$ cat src/rtl/booth_r8_mult_pipe.sv
// booth_r8_mult_pipe
//   Three-stage radix-8 modified-Booth multiplier with a valid/ready stream
//   interface, per-operation signed/unsigned mode and a pass-through tag.
//     S1: Booth recode of in_y, 3X precompute, register operands and tag.
//     S2: partial-product select/negate, carry-save reduction to sum/carry.
//     S3: carry-propagate add, registered product.
//   A single global stall (advance) freezes every stage, bubbles included.
//
// Ports
//   clk        in   1      clock, rising edge
//   rst        in   1      asynchronous reset, active high
//   in_valid   in   1      operand pair present
//   in_ready   out  1      block accepts this cycle (combinational from out_ready)
//   in_signed  in   1      1 = two's complement operands, 0 = unsigned
//   in_x       in   W      multiplicand
//   in_y       in   W      multiplier (Booth recoded)
//   in_tag     in   TAG_W  opaque tag
//   out_valid  out  1      product present
//   out_ready  in   1      consumer accepts
//   out_z      out  2W     product, registered
//   out_tag    out  TAG_W  tag of the same operation, registered
module booth_r8_mult_pipe #(
  parameter int W     = 24,
  parameter int TAG_W = 4
) (
  input  logic             clk,
  input  logic             rst,
  input  logic             in_valid,
  output logic             in_ready,
  input  logic             in_signed,
  input  logic [W-1:0]     in_x,
  input  logic [W-1:0]     in_y,
  input  logic [TAG_W-1:0] in_tag,
  output logic             out_valid,
  input  logic             out_ready,
  output logic [2*W-1:0]   out_z,
  output logic [TAG_W-1:0] out_tag
);

  localparam int N  = (W + 3) / 3;  // ceil((W+1)/3) Booth digits
  localparam int YB = 3 * N + 1;    // recoding window incl. the y[-1] = 0 bit
  localparam int XW = W + 4;        // wide enough for +/-4X of a (W+2)-bit X
  localparam int ZW = 2 * W;

  // Digit window {y[3i+2], y[3i+1], y[3i], y[3i-1]} -> one-hot |d|
  // (bit0 = 1X, bit1 = 2X, bit2 = 3X, bit3 = 4X). The sign is the top bit.
  function automatic logic [3:0] booth_mag(input logic [3:0] win);
    case (win)
      4'b0001, 4'b0010, 4'b1101, 4'b1110: booth_mag = 4'b0001;
      4'b0011, 4'b0100, 4'b1011, 4'b1100: booth_mag = 4'b0010;
      4'b0101, 4'b0110, 4'b1001, 4'b1010: booth_mag = 4'b0100;
      4'b0111, 4'b1000:                   booth_mag = 4'b1000;
      default:                            booth_mag = 4'b0000;
    endcase
  endfunction

  logic advance;

  // S1 registers
  logic                  v1_q;
  logic                  sgn1_q;
  logic [W-1:0]          x1_q;
  logic [XW-1:0]         x3_1_q;
  logic [N-1:0]          neg1_q;
  logic [N-1:0][3:0]     mag1_q;
  logic [TAG_W-1:0]      tag1_q;

  // S2 registers
  logic                  v2_q;
  logic [ZW-1:0]         sum2_q;
  logic [ZW-1:0]         car2_q;
  logic [TAG_W-1:0]      tag2_q;

  // S3 registers
  logic                  v3_q;
  logic [ZW-1:0]         z3_q;
  logic [TAG_W-1:0]      tag3_q;

  assign advance   = !v3_q || out_ready;
  assign in_ready  = advance;
  assign out_valid = v3_q;
  assign out_z     = z3_q;
  assign out_tag   = tag3_q;

  // ---------------- S1 next state ----------------
  logic [W+1:0]      xe_in;
  logic [XW-1:0]     x3_d;
  logic [YB-1:0]     yb_d;
  logic [N-1:0]      neg_d;
  logic [N-1:0][3:0] mag_d;

  assign xe_in = {{2{in_signed & in_x[W-1]}}, in_x};
  assign x3_d  = {{2{xe_in[W+1]}}, xe_in} + {xe_in[W+1], xe_in, 1'b0};
  // Extension beyond W+2 bits only replicates the sign so the top window
  // stays well formed when 3N exceeds W+1.
  assign yb_d  = {{(3*N-W){in_signed & in_y[W-1]}}, in_y, 1'b0};

  genvar g;
  for (g = 0; g < N; g++) begin : g_recode
    assign neg_d[g] = yb_d[3*g+3];
    assign mag_d[g] = booth_mag(yb_d[3*g +: 4]);
  end

  // ---------------- S2 next state ----------------
  logic [W+1:0]  xe2;
  logic [XW-1:0] xm1;
  logic [XW-1:0] xm2;
  logic [XW-1:0] xm4;
  logic [ZW-1:0] ps [N+1];
  logic [ZW-1:0] pc [N+1];
  logic [ZW-1:0] corr;
  logic [ZW-1:0] sum_d;
  logic [ZW-1:0] car_d;

  assign xe2 = {{2{sgn1_q & x1_q[W-1]}}, x1_q};
  assign xm1 = {{2{xe2[W+1]}}, xe2};
  assign xm2 = {xe2[W+1], xe2, 1'b0};
  assign xm4 = {xe2, 2'b00};

  assign ps[0] = '0;
  assign pc[0] = '0;
  assign corr[ZW-1:3*N] = '0;

  for (g = 0; g < N; g++) begin : g_pp
    logic [XW-1:0] sel;
    logic [ZW-1:0] pp_inv;
    logic [ZW-1:0] pp;

    assign sel = ({XW{mag1_q[g][0]}} & xm1)    |
                 ({XW{mag1_q[g][1]}} & xm2)    |
                 ({XW{mag1_q[g][2]}} & x3_1_q) |
                 ({XW{mag1_q[g][3]}} & xm4);
    // Negation as one's complement here; the +1 rides in corr at bit 3g.
    assign pp_inv = {{(ZW-XW){sel[XW-1]}}, sel} ^ {ZW{neg1_q[g]}};
    assign pp     = pp_inv << (3*g);
    assign corr[3*g +: 3] = {2'b00, neg1_q[g]};

    assign ps[g+1] = ps[g] ^ pc[g] ^ pp;
    assign pc[g+1] = ((ps[g] & pc[g]) | (ps[g] & pp) | (pc[g] & pp)) << 1;
  end

  assign sum_d = ps[N] ^ pc[N] ^ corr;
  assign car_d = ((ps[N] & pc[N]) | (ps[N] & corr) | (pc[N] & corr)) << 1;

  // ---------------- S3 next state ----------------
  logic [ZW-1:0] z_d;
  assign z_d = sum2_q + car2_q;

  // ---------------- pipeline registers ----------------
  always_ff @(posedge clk or posedge rst) begin
    if (rst) begin
      v1_q   <= 1'b0;
      sgn1_q <= 1'b0;
      x1_q   <= '0;
      x3_1_q <= '0;
      neg1_q <= '0;
      mag1_q <= '0;
      tag1_q <= '0;
      v2_q   <= 1'b0;
      sum2_q <= '0;
      car2_q <= '0;
      tag2_q <= '0;
      v3_q   <= 1'b0;
      z3_q   <= '0;
      tag3_q <= '0;
    end else if (advance) begin
      v1_q   <= in_valid;
      sgn1_q <= in_signed;
      x1_q   <= in_x;
      x3_1_q <= x3_d;
      neg1_q <= neg_d;
      mag1_q <= mag_d;
      tag1_q <= in_tag;
      v2_q   <= v1_q;
      sum2_q <= sum_d;
      car2_q <= car_d;
      tag2_q <= tag1_q;
      v3_q   <= v2_q;
      z3_q   <= z_d;
      tag3_q <= tag2_q;
    end
  end

endmodule

$ cat config.mk
export PLATFORM = asap7
export DESIGN_NAME = booth_r8_mult_pipe
export DESIGN_NICKNAME = d
export VERILOG_FILES = /design/src/rtl/booth_r8_mult_pipe.sv
export SDC_FILE = /design/constraint.sdc
export NUM_CORES = 2
export LEC_CHECK = 0
export BUFFER_PORTS_ARGS = -buffer_cell BUFx2_ASAP7_75t_R
export CORE_MARGIN = 0.75
export CORE_UTILIZATION = 28
export CORNER = WC
export CTS_BUF_LIST = BUFx16f_ASAP7_75t_R
export DETAILED_ROUTE_END_ITERATION = 6
export HOLD_SLACK_MARGIN = 15.0
export MAX_ROUTING_LAYER = M5
export PLACE_DENSITY_LB_ADDON = 0.2
export SETUP_SLACK_MARGIN = 2.0
export SLEW_MARGIN = 20
export SYNTH_ARGS = -nofsm -noshare
export SYNTH_HDL_FRONTEND = slang
export SYNTH_SLANG_ARGS = --single-unit
$ cat constraint.sdc
# times in ps, capacitances in fF
create_clock -name clk -period 1587 [get_ports clk]
set_input_delay 158.7 -clock clk [delete_from_list [all_inputs] [get_ports clk]]
set_output_delay 158.7 -clock clk [all_outputs]
set_load 2 [all_outputs]
**Word level (Yosys, flattened, before mapping)**

Memories as Yosys holds them, arrays and structs flattened. A register that Yosys moved wholly into a read port is not among the register bits.
Cells that the tools add are included.

- Add/sub/neg operators: 2
- Bitwise operators: 133
- Reductions and logical operators: 2

Operators with widths:

| operator | count |
|---|---|
| $and A47 B47 Y47 | 23 |
| $xor A48 B48 Y48 | 17 |
| $and A28 B28 Y28 | 28 |
| $or A47 B47 Y47 | 16 |
| $or A28 B28 Y28 | 21 |
| $and A27 B27 Y27 | 4 |
| $and A24 B24 Y24 | 4 |
| $and A47 B25 Y47 | 2 |
| $or A27 B27 Y27 | 3 |
| $or A24 B24 Y24 | 3 |
| $add A48 B48 Y48 | 1 |
| $xor A48 B25 Y48 | 1 |
| $xor A45 B45 Y45 | 1 |
| $xor A42 B42 Y42 | 1 |
| $xor A39 B39 Y39 | 1 |
| $xor A36 B36 Y36 | 1 |
| $xor A33 B33 Y33 | 1 |
| $xor A30 B30 Y30 | 1 |
| $add A25 B26 Y27 | 1 |
| $xor A27 B27 Y27 | 1 |
| $xor A24 B24 Y24 | 1 |
| $and A1 B1 Y1 | 3 |
| $logic_not A1 Y1 | 1 |
| $logic_or A1 B1 Y1 | 1 |

- Register bits: 219
- ROM bits: 576
- Bits of input ports: 57
- Output and inout bits: 54
- Word-level logic and storage cells: 159
- Memories: 9

Memory list:

| memory | depth | bits a word | rd ports | clocked after Yosys merged registers in | wr ports | RTL line | RTL |
|---|---|---|---|---|---|---|---|
| (no name shown) | 16 | 4 | 1 | 1 | 0 | 48 | `case (win)` |
| (no name shown) | 16 | 4 | 1 | 1 | 0 | 48 |  |
| (no name shown) | 16 | 4 | 1 | 1 | 0 | 48 |  |
| (no name shown) | 16 | 4 | 1 | 1 | 0 | 48 |  |
| (no name shown) | 16 | 4 | 1 | 1 | 0 | 48 |  |
| (no name shown) | 16 | 4 | 1 | 1 | 0 | 48 |  |
| +3 memories | n/a | n/a | n/a | n/a | n/a | n/a |  |

**Longest topological paths before layout**

- Word-level depth: 31
- Depth in mapped cells: 22
- Mapped depth without buffers: 20

**Least setup slack after synthesis**

OpenSTA, ideal clock, no wires.

- Path kind: reg-to-reg
- Start: reg sgn1_q
- End: reg sum2_q[24]
- Setup time: 38.1 ps
- Arrival time: 1,253.4 ps
- Required time: 1,548.9 ps
- Slack: 295.5 ps
- Stages on the path, launching flop included: 16
- Buffers on the path: 2
- Period minus slack after synthesis: 1,291.5 ps
- Path through: DFFASRHQNx1 > OR2x2 > BUFx3 > BUFx2 > OA21x2 > XNOR2x2 > XNOR2x2 > FAx1 > FAx1 > FAx1 > FAx1 > FAx1 > FAx1 > FAx1 > FAx1 > AOI21x1

- Word-level cells in the longest chain between the ends: 23

Ends and longest elaborated chain:

| item | RTL line | RTL |
|---|---|---|
| start, declared | 61 | `logic sgn1_q;` |
| start signal, assigned | 168 | `sgn1_q <= in_signed;` |
| $and A1 B1 Y1 | 115 | `assign xe2 = {{2{sgn1_q & x1_q[W-1]}}, x1_q};` |
| $and A28 B28 Y28 | 129 | `assign sel = ({XW{mag1_q[g][0]}} & xm1) \|` |
| $or A28 B28 Y28 | 129 |  |
| $or A28 B28 Y28 | 130 | `({XW{mag1_q[g][1]}} & xm2) \|` |
| $or A28 B28 Y28 | 131 | `({XW{mag1_q[g][2]}} & x3_1_q) \|` |
| $xor A48 B48 Y48 | 134 | `assign pp_inv = {{(ZW-XW){sel[XW-1]}}, sel} ^ {ZW{neg1_q[g]}};` |
| $xor A48 B48 Y48 (15 in a row) | 138 | `assign ps[g+1] = ps[g] ^ pc[g] ^ pp;` |
| $xor A48 B48 Y48 | 142 | `assign sum_d = ps[N] ^ pc[N] ^ corr;` |
| $xor A48 B25 Y48 | 142 |  |
| end signal, assigned | 175 | `sum2_q <= sum_d;` |
| end, declared | 70 | `logic [ZW-1:0] sum2_q;` |

No other way between the ends.
A chain may end at the register's enable or synchronous reset.

**Worst setup path in the final report**

- Start: reg mag1_q[6] (netlist name)
- End: reg sum2_q[24]

- Word-level cells in the longest chain between the ends: 28
- Elaborated cells between the ends (all ways): 57
- Those cells by class: 57 x bitwise

Ends and longest elaborated chain:

| item | RTL line | RTL |
|---|---|---|
| start, declared | 65 | `logic [N-1:0][3:0] mag1_q;` |
| $and A28 B28 Y28 * | 131 |  |
| $or A28 B28 Y28 * | 130 |  |
| $or A28 B28 Y28 * | 131 |  |
| $xor A45 B45 Y45 * | 134 |  |
| $xor A48 B48 Y48 or $and A47 B47 Y47 (tied branches) | 138, 139 |  |
| $and A47 B47 Y47 | 139 | `assign pc[g+1] = ((ps[g] & pc[g]) \| (ps[g] & pp) \| (pc[g] & pp)) << 1;` |
| $or A47 B47 Y47 (2 in a row) | 139 |  |
| $and A47 B47 Y47 | 139 |  |
| [8 not listed] | n/a |  |
| $and A47 B47 Y47 | 139 |  |
| $or A47 B47 Y47 (2 in a row) | 139 |  |
| $and A47 B47 Y47 | 139 |  |
| $or A47 B47 Y47 (2 in a row) | 139 |  |
| $and A47 B47 Y47 | 139 |  |
| $or A47 B47 Y47 (2 in a row) | 139 |  |
| $xor A48 B48 Y48 * | 142 |  |
| $xor A48 B25 Y48 * | 142 |  |

Mark *: on every way between the ends. The rest lies on a longest branch, timed or not.

==> impl_metrics.env <==
export IMPL_rsz0062_at_grt="no"
export IMPL_ys_seq_area_frac=0.227
export IMPL_grt_busiest_layer="M2"
export IMPL_place_gp_congestion=0.608
export IMPL_critPathMaxFanout=21
export IMPL_required_ps=1651
export IMPL_critical_path_buf_inv_count=3
export IMPL_slowest_stage="FAx1"
export IMPL_cp_end_kind="flop"
export IMPL_ys_ff_latch=244
export IMPL_relSlewSlack=0.242
export IMPL_drt_antenna_violating_nets=0
export IMPL_hold_viol=0
export IMPL_postCtsHoldBufs=0
export IMPL_antenna_cells=0
export IMPL_start_kind="flop"
export IMPL_dpl_cell_count=3605
export IMPL_async_flop_share=1.00
export IMPL_fmax_mhz=702
export IMPL_coreArea_um2=1440
export IMPL_yosysWarnings=1
export IMPL_initial_utilization=0.283
export IMPL_cts_resized=0
export IMPL_synth_largest_area_cell="DFFASRHQNx1"
export IMPL_grt_pass1_vias=24600
export IMPL_critPathKind="flop to flop"
export IMPL_synthTopCellsByCount="325 x XNOR2x2, 313 x INVx1, 260 x BUFx2"
export IMPL_cts_tree="built"
export IMPL_synth_distinct_cells=44
export IMPL_final_cells=3637
export IMPL_max_cap_violations=0
export IMPL_dr_pass1_iters=4
export IMPL_grtUsagem2=0.202
export IMPL_fin_skew_ps=12.3
export IMPL_grt_max_degree=82
export IMPL_drcViolationCount=0
export IMPL_synth_area_per_cell_um2=0.132
export IMPL_clock_sinks=244
export IMPL_grt_first_pass_wirelength_mm=15.1
export IMPL_rows=140
export IMPL_cp_slowest_stage_delay_ps=158
export IMPL_worstMarginPinSlew_ps=242
export IMPL_io_pins=111
export IMPL_finalCritPeriodShare=0.897
export IMPL_wire_per_inst_um=2.76
export IMPL_post_cts_setup_buffers=0
export IMPL_cts_buffer_depth=3
export IMPL_setup_tns_ps=0
export IMPL_setup_viol=0
export IMPL_yosys_top_cells_area="DFFASRHQNx1 23%, XNOR2x2 13%, FAx1 8.7%"
export IMPL_syn_area_um2=407
export IMPL_syn_inst=3085
export IMPL_drtIter0Drc=827
export IMPL_worst_ep_arrival_time_ps=1488
export IMPL_hp_class="flop to flop"
export IMPL_dp_hpwl_mm=7.60
export IMPL_htreeDepth=1
export IMPL_period_needed_ps=1424
export IMPL_synth_flop_cell="DFFASRHQNx1"
export IMPL_utilization=0.299
export IMPL_clk_latency_ps=106
export IMPL_portBuffers=110
export IMPL_fin_worst_hold_slack_ps=82.7
export IMPL_synth_top_area_share=0.227
export IMPL_crit_top_cell="FAx1"
export IMPL_clkTransAtPathRegs_ps=21
export IMPL_maxSlewViolCount=0
export IMPL_cts_buffers=18
export IMPL_die_x_um=39.6
export IMPL_overflow=0
export IMPL_wl_mm=10.0
export IMPL_vias_per_cell=7.57
export IMPL_globalRoutem4Util=0.0135
export IMPL_cts_root_buf="BUFx16f"
export IMPL_synth_most_common_cell="XNOR2x2"
export IMPL_num_nets_final=3507
export IMPL_path_delay_family="adder cells"
export IMPL_syn_to_final_growth_pct=5.72
export IMPL_drive_gt1_frac=0.477
export IMPL_via_count=27500
export IMPL_die_h_um=39.6
export IMPL_status="complete, no violations"
export IMPL_n_fill_cell=6826
export IMPL_m3_usage=0.145
export IMPL_track_usage=0.0983
export IMPL_crit_chain="BUFx2, OA22x2, OA211x2, XNOR2x2, OR2x2, FAx1, INVx1, FAx1, FAx1, FAx1, FAx1, INVx1, FAx1, FAx1, FAx1, AOI21x1"
export IMPL_die_area_um2=1570
-- layout make-up --
cell class                 instances  area [um^2]  share of cell area
multi-input combinational       2251          280               0.651
sequential                       244         92.5               0.215
timing repair buffer             204         15.9              0.0369
inverter                         313         13.8              0.0321
tie                              244         10.7              0.0248
tap                              351         10.2              0.0238
clock buffer                      19         6.09              0.0142
clock inverter                    11        0.700             0.00163
-- layer usage --
layer  vias to the layer above  wire (um)
M2                       16500       4680
M1                       10000          -
M4                          75        546
M6                           0          0
M7                           -          0
M5                           0        148
M3                         957       4670
-- metrics by stage --
| stage | setup slack, ps | instance area [um^2] |
|---|---|---|
| after floorplan | 244 | 417 |
| after global placement | 178 | 422 |
| after detailed placement | 170 | 422 |
| after CTS | 167 | 429 |
| after global routing | 90.8 | 430 |
| final | 163 | 430 |
-- cell usage in the layout, fill, tap and decap left out, types with 66 or more instances in the layout --
master / synthesis / final
AND2x2: 99 / 99
AND3x1: 66 / 66
AO21x1: 216 / 216
BUFx2: 260 / 188
DFFASRHQNx1: 244 / 244
FAx1: 174 / 174
INVx1: 313 / 312
NAND2x1: 72 / 72
NOR2x1: 155 / 155
OA211x2: 201 / 201
OA21x2: 69 / 69
OA22x2: 184 / 184
OR2x2: 235 / 235
OR3x1: 73 / 73
TIEHIx1: 1 / 244
XNOR2x2: 325 / 325
XOR2x2: 139 / 139
-- worst register-to-register path, delay by kind of cell, from the launching register on --
kind                     cells  stage delay [ps]
AO/OA/AOI/OAI                3              126
XOR/XNOR                     1               57
adder cells (fa/ha/maj)      8              884
buffers and inverters        3              158
flip-flops                   1              122
AND/OR/NAND/NOR              1               40
-- registers in the layout (all words and copies together), names as in the netlist, 4 cells and up --
signal   count
out_z       48
sum2_q      48
car2_q      40
mag1_q      33
x3_1_q      26
neg1_q       9
out_tag      4
tag1_q       4
x1_q        24
tag2_q       4
-- cells by family after synthesis --
logic type | share of synthesized area
DFF | 0.227
xor gates and xnor gates | 0.189
and+or+nand+nor | 0.162
other | 0.000108
buffers and inverters | 0.0837
adders and majority gates | 0.103
AOI/OAI and AO/OA | 0.235
-- path summary, 6_finish.rpt --
path / start / end / slack (ps) / depth (start not counted)
max: mag1_q[6] / sum2_q[24] / 163 / 16
max in group asynchronous: rst / x3_1_q[21] / 1183 / 4
min: mag1_q[32] / mag1_q[32] / 83 / 1
min in group asynchronous: rst / v2_q / 83 / 2
min reg2reg: mag1_q[32] / mag1_q[32] / 83 / 1
max reg2reg: mag1_q[6] / sum2_q[24] / 163 / 16
Power is not shown: default switching activity piles up to over one toggle a cycle in this logic, so the estimate is an artifact.
